--- src/rtl/alu_multicycle_if.sv ---
// Start/busy/done handshake bundle between the EX stage and the multi-cycle ALU.
interface alu_multicycle_if #(
  parameter int unsigned N = 64
);
  logic         start;
  logic [3:0]   alucontrol;
  logic [N-1:0] a;
  logic [N-1:0] b;
  logic         busy;
  logic         done;
  logic [N-1:0] result;
  logic         zero;

  modport master (
    output start, alucontrol, a, b,
    input  busy, done, result, zero
  );

  modport slave (
    input  start, alucontrol, a, b,
    output busy, done, result, zero
  );
endinterface

--- src/rtl/alu_multicycle.sv ---
// Execute unit: single-cycle logic/arith codes plus an N-cycle shift-add multiplier.
module alu_multicycle #(
  parameter int unsigned N = 64
) (
  input logic              clk,
  input logic              reset,
  alu_multicycle_if.slave  bus
);
  localparam int unsigned CW = $clog2(N) + 1;
  localparam logic [CW-1:0] LAST = CW'(N - 1);

  typedef enum logic [0:0] {IDLE, MUL} state_t;

  state_t        state, state_next;
  logic [N-1:0]  mcand, mcand_next;
  logic [N-1:0]  mplier, mplier_next;
  logic [N-1:0]  acc, acc_next;
  logic [CW-1:0] count, count_next;
  logic [N-1:0]  result, result_next;
  logic          zero, zero_next;
  logic          done, done_next;
  logic [N-1:0]  alu_out;
  logic [N-1:0]  acc_sum;

  always_comb begin
    alu_out = '0;
    case (bus.alucontrol)
      4'b0000: alu_out = bus.a & bus.b;
      4'b0001: alu_out = bus.a | bus.b;
      4'b0010: alu_out = bus.a + bus.b;
      4'b0110: alu_out = bus.a - bus.b;
      4'b0111: alu_out = bus.b;
      default: alu_out = '0;
    endcase
  end

  assign acc_sum = mplier[0] ? acc + mcand : acc;

  always_comb begin
    state_next  = state;
    mcand_next  = mcand;
    mplier_next = mplier;
    acc_next    = acc;
    count_next  = count;
    result_next = result;
    zero_next   = zero;
    done_next   = 1'b0;
    case (state)
      IDLE: begin
        if (bus.start) begin
          if (bus.alucontrol == 4'b1000) begin
            mcand_next  = bus.a;
            mplier_next = bus.b;
            acc_next    = '0;
            count_next  = '0;
            state_next  = MUL;
          end else begin
            result_next = alu_out;
            zero_next   = (alu_out == '0);
            done_next   = 1'b1;
          end
        end
      end
      MUL: begin
        acc_next    = acc_sum;
        mcand_next  = mcand << 1;
        mplier_next = mplier >> 1;
        count_next  = count + 1'b1;
        // Final iteration publishes the partial sum formed on this same edge.
        if (count == LAST) begin
          result_next = acc_sum;
          zero_next   = (acc_sum == '0);
          done_next   = 1'b1;
          state_next  = IDLE;
        end
      end
      default: state_next = IDLE;
    endcase
  end

  always_ff @(posedge clk) begin
    if (reset) begin
      state  <= IDLE;
      mcand  <= '0;
      mplier <= '0;
      acc    <= '0;
      count  <= '0;
      result <= '0;
      zero   <= 1'b1;
      done   <= 1'b0;
    end else begin
      state  <= state_next;
      mcand  <= mcand_next;
      mplier <= mplier_next;
      acc    <= acc_next;
      count  <= count_next;
      result <= result_next;
      zero   <= zero_next;
      done   <= done_next;
    end
  end

  assign bus.busy   = (state == MUL);
  assign bus.done   = done;
  assign bus.result = result;
  assign bus.zero   = zero;
endmodule

--- src/flat_wrapper.sv ---
// flat-port wrapper written by rule: the top's interface ports become plain ports
module alu_multicycle_flat 
#(
  parameter int unsigned N = 64
)
  (clk, reset, bus_start, bus_alucontrol, bus_a, bus_b, bus_busy, bus_done, bus_result, bus_zero);
  alu_multicycle_if #(.N(N)) bus_i ();
  input logic clk;
  input logic reset;
  input wire logic [$bits(bus_i.start)-1:0] bus_start;
  input wire logic [$bits(bus_i.alucontrol)-1:0] bus_alucontrol;
  input wire logic [$bits(bus_i.a)-1:0] bus_a;
  input wire logic [$bits(bus_i.b)-1:0] bus_b;
  output wire logic [$bits(bus_i.busy)-1:0] bus_busy;
  output wire logic [$bits(bus_i.done)-1:0] bus_done;
  output wire logic [$bits(bus_i.result)-1:0] bus_result;
  output wire logic [$bits(bus_i.zero)-1:0] bus_zero;
  assign bus_i.start = bus_start;
  assign bus_i.alucontrol = bus_alucontrol;
  assign bus_i.a = bus_a;
  assign bus_i.b = bus_b;
  assign bus_busy = bus_i.busy;
  assign bus_done = bus_i.done;
  assign bus_result = bus_i.result;
  assign bus_zero = bus_i.zero;
  alu_multicycle #(.N(N)) u_core (.clk(clk), .reset(reset), .bus(bus_i));
endmodule
--- config.mk ---
export PLATFORM = ihp-sg13g2
export DESIGN_NAME = alu_multicycle_flat
export DESIGN_NICKNAME = d
export VERILOG_FILES = /design/src/rtl/alu_multicycle_if.sv /design/src/rtl/alu_multicycle.sv /design/src/flat_wrapper.sv
export SDC_FILE = /design/constraint.sdc
export NUM_CORES = 1
export LEC_CHECK = 0
export BUFFER_PORTS_ARGS = -buffer_cell sg13g2_buf_2
export CORE_MARGIN = 22
export CORE_UTILIZATION = 36
export CTS_CLUSTER_DIAMETER = 200
export DETAILED_ROUTE_END_ITERATION = 10
export HOLD_SLACK_MARGIN = 0.05
export PLACE_DENSITY = 0.6
export SLEW_MARGIN = 20
export SYNTH_ARGS = -nofsm -noshare
export SYNTH_HDL_FRONTEND = slang
export SYNTH_SLANG_ARGS = --single-unit
--- constraint.sdc ---
create_clock -name clk -period 6.5 [get_ports clk]
set_input_delay 1.95 -clock clk [delete_from_list [all_inputs] [get_ports clk]]
set_output_delay 1.95 -clock clk [all_outputs]
set_load 0.03 [all_outputs]
== Word level (Yosys, flattened, before mapping) ==
Index checks and enable logic that the tools add are counted.
Word-level totals
  register bits after elaboration: 266
  bits of input ports: 135
  output and inout port bits: 67
  word-level logic and storage cells: 60
Cells by class
  add/subtract/negate cells: 4
  equality and inequality tests: 10
  mux-type cells: 30
  bitwise operators: 3
  reductions and logical operators: 5
Operators with widths (count)
  two-way mux 64 bit: 10
  case mux 64 bit (2 select lines): 4
  case mux 64 bit (5 select lines): 1
  adder 64 bit: 2
  logical NOT 64 bit: 2
  bitwise AND 64 bit: 1
  OR 64 bit: 1
  subtractor 64 bit: 1
  two-way mux 7 bit: 2
  case mux 7 bit (2 select lines): 1
  two-way mux 1 bit: 9
  == test 4 x 3 -> 1 bit, second input constant: 2
  adder 7 x 1 -> 7 bit, second input constant: 1
  == test 7 x 6 -> 1 bit, second input constant: 1
  != test 2 bit, second input constant: 3
  case mux 1 bit (2 select lines): 3
  == test 4 x 1 -> 1 bit, second input constant: 1
  == test 4 x 2 -> 1 bit, second input constant: 1
  == test 4 bit, second input constant: 1
  logical NOT 4 bit: 1
  AND reduction 3 bit: 1
  != test 2 x 1 -> 1 bit, second input constant: 1
  AND reduction 2 bit: 1
  inverter 1 bit: 1

== Longest topological paths before layout ==
Gate-level depths: netlist of the first run.
  depth in word-level cells: 6
  gate-level depth with buffers: 31
  gate-level depth less buffers: 21

== Least setup slack after synthesis of the first run ==
No wires, ideal clock.
  path type: input-to-reg
  start point: input port bus_b[6]
  end point: register u_core.zero, in the netlist u_core.bus.zero
  setup time: 0.120 ns
  arrival time: 5.086 ns
  data required time: 6.380 ns
  setup slack: 1.294 ns
  stages on the path: 28
  buffers on the path: 7
  cell sequence: buf_8 -> nor3_1 -> buf_8 -> nand4_1 -> buf_2 -> or4_1 -> buf_2 -> o21ai_1 -> xor2_1 -> xnor2_1 -> or3_1 -> buf_1 -> a21o_1 -> nand3_1 -> a21o_2 -> buf_8 -> a21o_2 -> buf_8 -> a221oi_1 -> o21ai_1 -> o21ai_1 -> a21oi_1 -> a21o_2 -> or2_1 -> a21o_1 -> nor4_2 -> nand4_1 -> nand3_1
Between the ends
  word-level cells in the longest chain between the ends: 6
  elaborated cells on any way between the ends: 9
  those cells by class: add/sub (2); mux (4); bitwise (2); reduce/logical (1)
Ends and longest elaborated chain
  start: declaration: RTL line flat_wrapper.sv:13  | input wire logic [$bits(bus_i.b)-1:0] bus_b;
  subtractor 64 bit (tied with other cells): RTL line alu_multicycle.sv:31  | 4'b0110: alu_out = bus.a - bus.b;
  case mux 64 bit (5 select lines) *: RTL line alu_multicycle.sv:27  | case (bus.alucontrol)
  logical NOT 64 bit *: RTL line alu_multicycle.sv:59  | zero_next = (alu_out == '0);
  two-way mux 1 bit *: RTL line alu_multicycle.sv:51  | if (bus.alucontrol == 4'b1000) begin
  two-way mux 1 bit *: RTL line alu_multicycle.sv:50  | if (bus.start) begin
  case mux 1 bit (2 select lines) *: RTL line alu_multicycle.sv:48  | case (state)
  end signal: assignment: RTL line alu_multicycle.sv:98  | zero <= zero_next;
  end: declaration: RTL line alu_multicycle.sv:20  | logic zero, zero_next;
Every way passes the cells marked *; elsewhere a longest branch is shown, timed or not. The select of a mux whose other input is x is not followed.
A chain may end at the register's enable or synchronous reset.

== Worst setup path after layout of the first run ==
  start point: input port bus_b[1]
  end point: register u_core.zero, in the netlist u_core.bus.zero
The elaborated chain is that of the path after synthesis.

==> metrics.txt, run 1 <==
outcome completed; Mean Syn Cell Area 11.6 um2; crit path from bus_b[1]; Metal4 routed WL 6300 um; pwr dens 83.7 nW/um2; RR Startpoint u_core.mcand[0]; largest cells by area after synthesis dfrbpq_1 24%, a21oi_1 10%, nor2_1 8.4%; H-tree depth 3; Synth top area share 24.4%; Die Area 185000 um2; CTS Buf Count 43; largest net degree at the start of global routing 9; DR vias/cell 6.39; fin nets 5043; Die W 430 um; clock group share of total power 35.3%; Hold/Removal Path Class register to register; Crit path required time 6.66 ns; final critical-path required period 5.85 ns; max-fanout violation count 0; internal power 0.00367 W; detailed placement HPWL 125000 um; initial antenna violation count 4; hold endpoint u_core.bus.result[34]; highest metal used Metal5; Final TNS setup 0 ns; Reg2Reg Depth 21; Startpoint Class input port; r2r setup slk 2.20 ns; Ys Warns 1; Layout Utilization 38.9%; Lkg Pwr 5750 nW; Reg clk slew, reported paths 0.03 ns; cts repair resizes 0; Post-CTS Hold Fix Bufs 0; initial DRC count 1764; # setup viols final 0; first-pass GRT wire length 219000 um; Slew Limit Headroom 75.4%; Num Clock Sinks 266; post-DR wirelength/cell 30.3 um; vias in the first global route 30700; RSZ-0062 raised after global routing false; Starting Density 36.4%; # IOs 202; top-count cell post-synth nor2_1; sw frac 23.5%; Worst setup EP type register; worst flop-to-flop path endpoint u_core.bus.zero; GPL Wtd Cong 0.516; CTS tree built; list of most frequent post-synthesis cells 619 x nor2_1, 614 x a21oi_1, 519 x buf_1; Root Buffer buf_16; Hold Vio Cnt, Final 0; peak supply drop 6.84 mV; Post-CTS Setup Bufs 0; Rows 101; vias 31400; total track usage 10.2%; arrival time worst endpoint 6.01 ns; post-synth top area cell dfrbpq_1; clk buf depth 3; Yosys cell types 38; share of cells above drive strength 1 6.02%; Post-Syn Area 53500 um2; final period utilization 90.0%; net load switching power 0.00113 W; Gate power share 17.0%; actual slew at the worst max-slew pin 0.618 ns; Slew Limit Fails 0; Top FF cell, synth dfrbpq_1; Detailed Routing Iterations Pass 1 5; post-route ant nets 0; WL final 149000 um; fin area 57300 um2; Placed Instance Area 55000 um2; sequential area share after synthesis 24.4%; Tapcells 0; n_diodes 0; Seq cells post-synth 266; Post-Route Skew 0.0125 ns; Synth Instances 4616; IO Port Bufs 201; worst-path maximum fanout 8; DRC Markers 0; Overflow after GRT 0; Metal3 wire len 75500 um; core area 147000 um2; Max Fclk 171 MHz; Reg power frac 47.6%; hold path startpoint u_core.bus.result[34]; worst hold stages 2; area delta synth->final 7.03%; Die H 430 um; DRT Metal2 WL 66800 um; CP Class input port to register; Worst-Skew Late Latency 0.29 ns; MaxCap Viol Count 0
state kept, by name, indices dropped and copies added, names as in the netlist:
| register | count |
|---|---|
| u_core.bus.result | 64 |
| u_core.acc | 64 |
| u_core.mcand | 64 |
| u_core.bus.done | 1 |
| u_core.bus.busy | 1 |
| u_core.count | 7 |
| u_core.bus.zero | 1 |
| u_core.mplier | 64 |
how the worst max path moves through the flow:
stage	to	slack [ns]	depth (start not counted)
finish	u_core.bus.zero	0.65	24
global route	u_core.bus.zero	0.37	22
CTS	u_core.bus.zero	0.76	24
detailed placement	u_core.bus.zero	0.41	24
global placement	u_core.bus.zero	0.46	27
floorplan	u_core.bus.zero	1.29	28
worst max-delay path: stages:
cell and delay (ns):
buf_2 0.09, nor4_2 0.28, buf_1 0.23, buf_1 0.19, nand3_1 0.24, and3_1 0.15
nor3_1 0.09, o21ai_1 0.11, a21oi_1 0.13, nand3_1 0.17, a221oi_1 0.32, o21ai_1 0.30
a21o_2 0.22, a21o_2 0.17, a221oi_1 0.17, o21ai_1 0.13, o21ai_1 0.13, a21oi_1 0.10
a21o_2 0.17, or2_1 0.11, a21o_1 0.19, nor4_2 0.16, nand4_1 0.14, nand3_1 0.06
cell families after synthesis:
group | count (synthesis) | synth area share (%)
AO/OA/AOI/OAI | 1234 | 22.8
XOR/XNOR | 333 | 9.03
buffers and inverters | 779 | 11.4
flip-flops | 266 | 24.4
multiplexers | 25 | 0.848
other | 1 | 0.0136
AND/OR/NAND/NOR | 1978 | 31.5
layout by cell type, fill, tap and decap left out, types with 37 or more instances in the layout:
cell type | Yosys | final
nand2_1 | 474 | 474
xnor2_1 | 232 | 232
buf_16 | 1 | 49
a22oi_1 | 104 | 104
o21ai_1 | 340 | 340
tiehi | 1 | 266
buf_2 | 66 | 214
nand3_1 | 127 | 127
a221oi_1 | 97 | 97
a21oi_1 | 614 | 614
nor2b_1 | 42 | 42
nor3_1 | 111 | 111
xor2_1 | 101 | 101
buf_1 | 519 | 402
nor4_1 | 48 | 48
nor2_1 | 619 | 619
dfrbpq_1 | 266 | 266
a21o_1 | 73 | 73
nand3b_1 | 37 | 37
inv_1 | 143 | 143
nand2b_1 | 74 | 74
or2_1 | 78 | 78
nand4_1 | 81 | 81
and2_1 | 191 | 191
power groups by stage:
stage	combinational, W	sequential (W)	clock [W]
2_1_floorplan	0.000588	0.00230	0
3_3_place_gp	0.000799	0.00230	0
3_5_place_dp	0.000801	0.00230	0
4_1_cts	0.000804	0.00228	0.00170
5_1_grt	0.000898	0.00229	0.00176
6_report	0.000818	0.00228	0.00170
area by class of cell:
type	instances	area, um2
fillers	9873	89900
multi-input cells	3570	34400
flip-flops and latches	266	13000
repair buffers	618	4900
clock buffers	51	2270
tie cells	266	1930
inverters	143	778
per-stage QoR:
step | hold WS [ns] | instances | power, W | setup WS [ns]
floorplan | 0.272 | 4881 | 0.00289 | 1.29
global placement | 0.282 | 4863 | 0.00310 | 0.462
detailed placement | 0.288 | 4863 | 0.00310 | 0.408
CTS | 0.295 | 4914 | 0.00479 | 0.761
global route | 0.305 | 4914 | 0.00495 | 0.365
finish | 0.290 | 4914 | 0.00480 | 0.652
routing by layer:
layer / up-vias / track usage [%]
Metal1: 16000 / -
Metal2: 14500 / 21.8
Metal3: 869 / 18.8
Metal4: 28 / 0.218
Metal5: - / 0.0349
Note: power is estimated with default switching activity, not from simulation.
==> inputs of run 2 (changes only) <==
--- a/config.mk
+++ b/config.mk
@@ -7,11 +7,11 @@
 export LEC_CHECK = 0
 export BUFFER_PORTS_ARGS = -buffer_cell sg13g2_buf_2
 export CORE_MARGIN = 22
-export CORE_UTILIZATION = 36
+export CORE_UTILIZATION = 61
 export CTS_CLUSTER_DIAMETER = 200
 export DETAILED_ROUTE_END_ITERATION = 10
 export HOLD_SLACK_MARGIN = 0.05
-export PLACE_DENSITY = 0.6
+export PLACE_DENSITY = 0.81
 export SLEW_MARGIN = 20
 export SYNTH_ARGS = -nofsm -noshare
 export SYNTH_HDL_FRONTEND = slang
==> run 2 against run 1 <==
Power decreased by 0.42%. Fmax decreased by 1.3%. Register-to-register slack got worse by 0.03 ns. Combinational power about the same. Flip-flop and latch count unchanged. Critical path depth increased by 1. Worst setup slack got worse by 0.078 ns. Sequential share of layout area about the same. Non-clock buffer count decreased by 5. Die area decreased by 37%. Cell count decreased by 0.10%. Global-route usage increased by 4.7 points. Largest cell class unchanged. Highest routed layer unchanged.
==> metrics.txt, run 2 (same netlist as run 1, synthesis figures left out) <==
CTS tree built; pwr dens 83.5 nW/um2 (-0.30%); internal power 0.00366 W (about the same); Die Area 116000 um2 (-37%); fin nets 5038 (-0.099%); GPL Wtd Cong 0.553 (+7.2%); Lkg Pwr 2110 nW (-63%); area delta synth->final 6.91%; Reg power frac 47.8% (+0.2 points); largest net degree at the start of global routing 9 (unchanged); RSZ-0062 raised after global routing false; DRT Metal2 WL 58600 um (-12%); Root Buffer buf_16; IO Port Bufs 201 (unchanged); placed cells 4858 (-0.10%); DRC Markers 0 (unchanged); actual slew at the worst max-slew pin 0.840 ns (+0.222 ns); MaxCap Viol Count 0 (unchanged); Gate power share 17.1% (about the same); clock group share of total power 35.1% (-0.2 points); crit-path max cell delay 0.29 ns (-0.03 ns); r2r setup slk 2.17 ns (-0.03 ns); share of cells above drive strength 1 5.74% (-0.28 points); detailed placement HPWL 112000 um (-9.9%); H-tree depth 3 (unchanged); first-pass GRT wire length 207000 um (-5.8%); CP Class input port to register; highest metal used Metal5; Crit path buffers/inverters 4 (+1); Post-Route Skew 0.00807 ns (-0.00446 ns); cts repair resizes 0 (unchanged); initial DRC count 2618 (+48%); Crit path required time 6.65 ns (about the same); Metal4 routed WL 8900 um (+41%); total track usage 14.9% (+4.7 points); Worst path top cell family by delay simple AND/OR/NAND/NOR gates; commonest non-fill, non-tap cells in the layout 619 x nor2_1, 614 x a21oi_1, 474 x nand2_1; # setup viols final 0 (unchanged); Starting Density 61.4% (+25 points); WL final 137000 um (-8.2%); sw frac 23.2% (-0.23 points); Post-CTS Setup Bufs 0 (unchanged); final period utilization 91.2% (+1.2 points); Final TNS setup 0 ns (unchanged); arrival time worst endpoint 6.08 ns (+0.07 ns); Worst-Skew Late Latency 0.28 ns (about the same); Die H 340 um (-21%); # IOs 202 (unchanged); Rows 78 (-23%); vias 32100 (+2.3%); clk buf depth 3 (unchanged); post-DR wirelength/cell 27.8 um (-8.1%); Reg clk slew, reported paths 0.03 ns (about the same); fillers 4761 (-52%); vias in the first global route 30600 (-0.40%); Max Fclk 169 MHz (-1.3%); peak supply drop 3.25 mV (-52%); Layout Cells excl Fill 4909 (-0.10%); Startpoint Class input port; Metal3 wire len 68800 um (-8.9%); commonest non-fill, non-tap cell in the layout nor2_1; hold slack 0.293 ns (+0.00304 ns); Worst setup EP type register; DR vias/cell 6.54 (+2.4%); post-route ant nets 0 (unchanged); worst-path maximum fanout 7 (-1); Detailed Routing Iterations Pass 1 5 (unchanged); core area 87200 um2 (-41%); slowest CP cell a221oi_1; Hold/Removal Path Class register to register; net load switching power 0.00111 W (-1.4%); initial antenna violation count 0 (-4); Slew Limit Fails 0 (unchanged); Num Clock Sinks 266 (unchanged); Slew Limit Headroom 66.5% (-8.8 points); CTS Buf Count 43 (unchanged); max-fanout violation count 0 (unchanged); final critical-path required period 5.93 ns (+0.0777 ns); Die W 340 um (-21%); Hold Vio Cnt, Final 0 (unchanged); outcome completed; Placed Instance Area 54900 um2 (-0.12%); Overflow after GRT 0 (unchanged); n_diodes 0 (unchanged); Post-CTS Hold Fix Bufs 0 (unchanged); Tapcells 0 (unchanged); fin area 57200 um2 (-0.12%)
run 2: cell types whose count changed in the layout (fill, tap and decap cells not counted):
cell,before,now
buf_2,214,201
buf_4,1,0
buf_1,402,411
run 2: path summary, 6_finish.rpt:
kind / start / end / depth (start not counted)
max: bus_alucontrol[2] / u_core.bus.zero / 25
min: u_core.bus.result[24] / u_core.bus.result[24] / 2
max reg2reg: u_core.mcand[1] / u_core.bus.zero / 21
min reg2reg: u_core.bus.result[24] / u_core.bus.result[24] / 2
run 2: metal layers:
| layer | track usage (%) | up-vias |
|---|---|---|
| Metal5 | 0.0382 | - |
| Metal1 | - | 16000 |
| Metal4 | 0.468 | 32 |
| Metal3 | 27.2 | 1467 |
| Metal2 | 32.4 | 14600 |
run 2: layout make-up:
| cell class | instances | area [um2] | share of cell area (%) |
|---|---|---|---|
| Tie cell | 266 | 1930 | 3.37 |
| Sequential cell | 266 | 13000 | 22.8 |
| Clock buffer | 51 | 2270 | 3.97 |
| Timing Repair Buffer | 613 | 4830 | 8.44 |
| Multi-Input combinational cell | 3570 | 34400 | 60.1 |
| Inverter | 143 | 778 | 1.36 |
run 2: stage by stage:
stage          total power, W  utilization [%]  worst slack [ns]
2_1_floorplan         0.00289                -              1.29
3_3_place_gp          0.00308             63.0             0.641
3_5_place_dp          0.00309             63.0             0.434
4_1_cts               0.00474             65.6             0.755
5_1_grt               0.00491             65.6             0.373
6_report              0.00478             65.6             0.575
run 2: tightest hold or removal path: stages (launching register included):
cell      delay, ns
dfrbpq_1       0.17
nand2_1        0.03
a21oi_1        0.05
run 2: power by group through the flow:
| stage | registers [W] | clock network (W) | logic, W |
|---|---|---|---|
| after detailed placement | 0.00230 | 0 | 0.000783 |
| after global placement | 0.00230 | 0 | 0.000774 |
| after floorplan | 0.00230 | 0 | 0.000588 |
| after global routing | 0.00229 | 0.00174 | 0.000883 |
| final | 0.00228 | 0.00168 | 0.000815 |
| after CTS | 0.00228 | 0.00167 | 0.000788 |
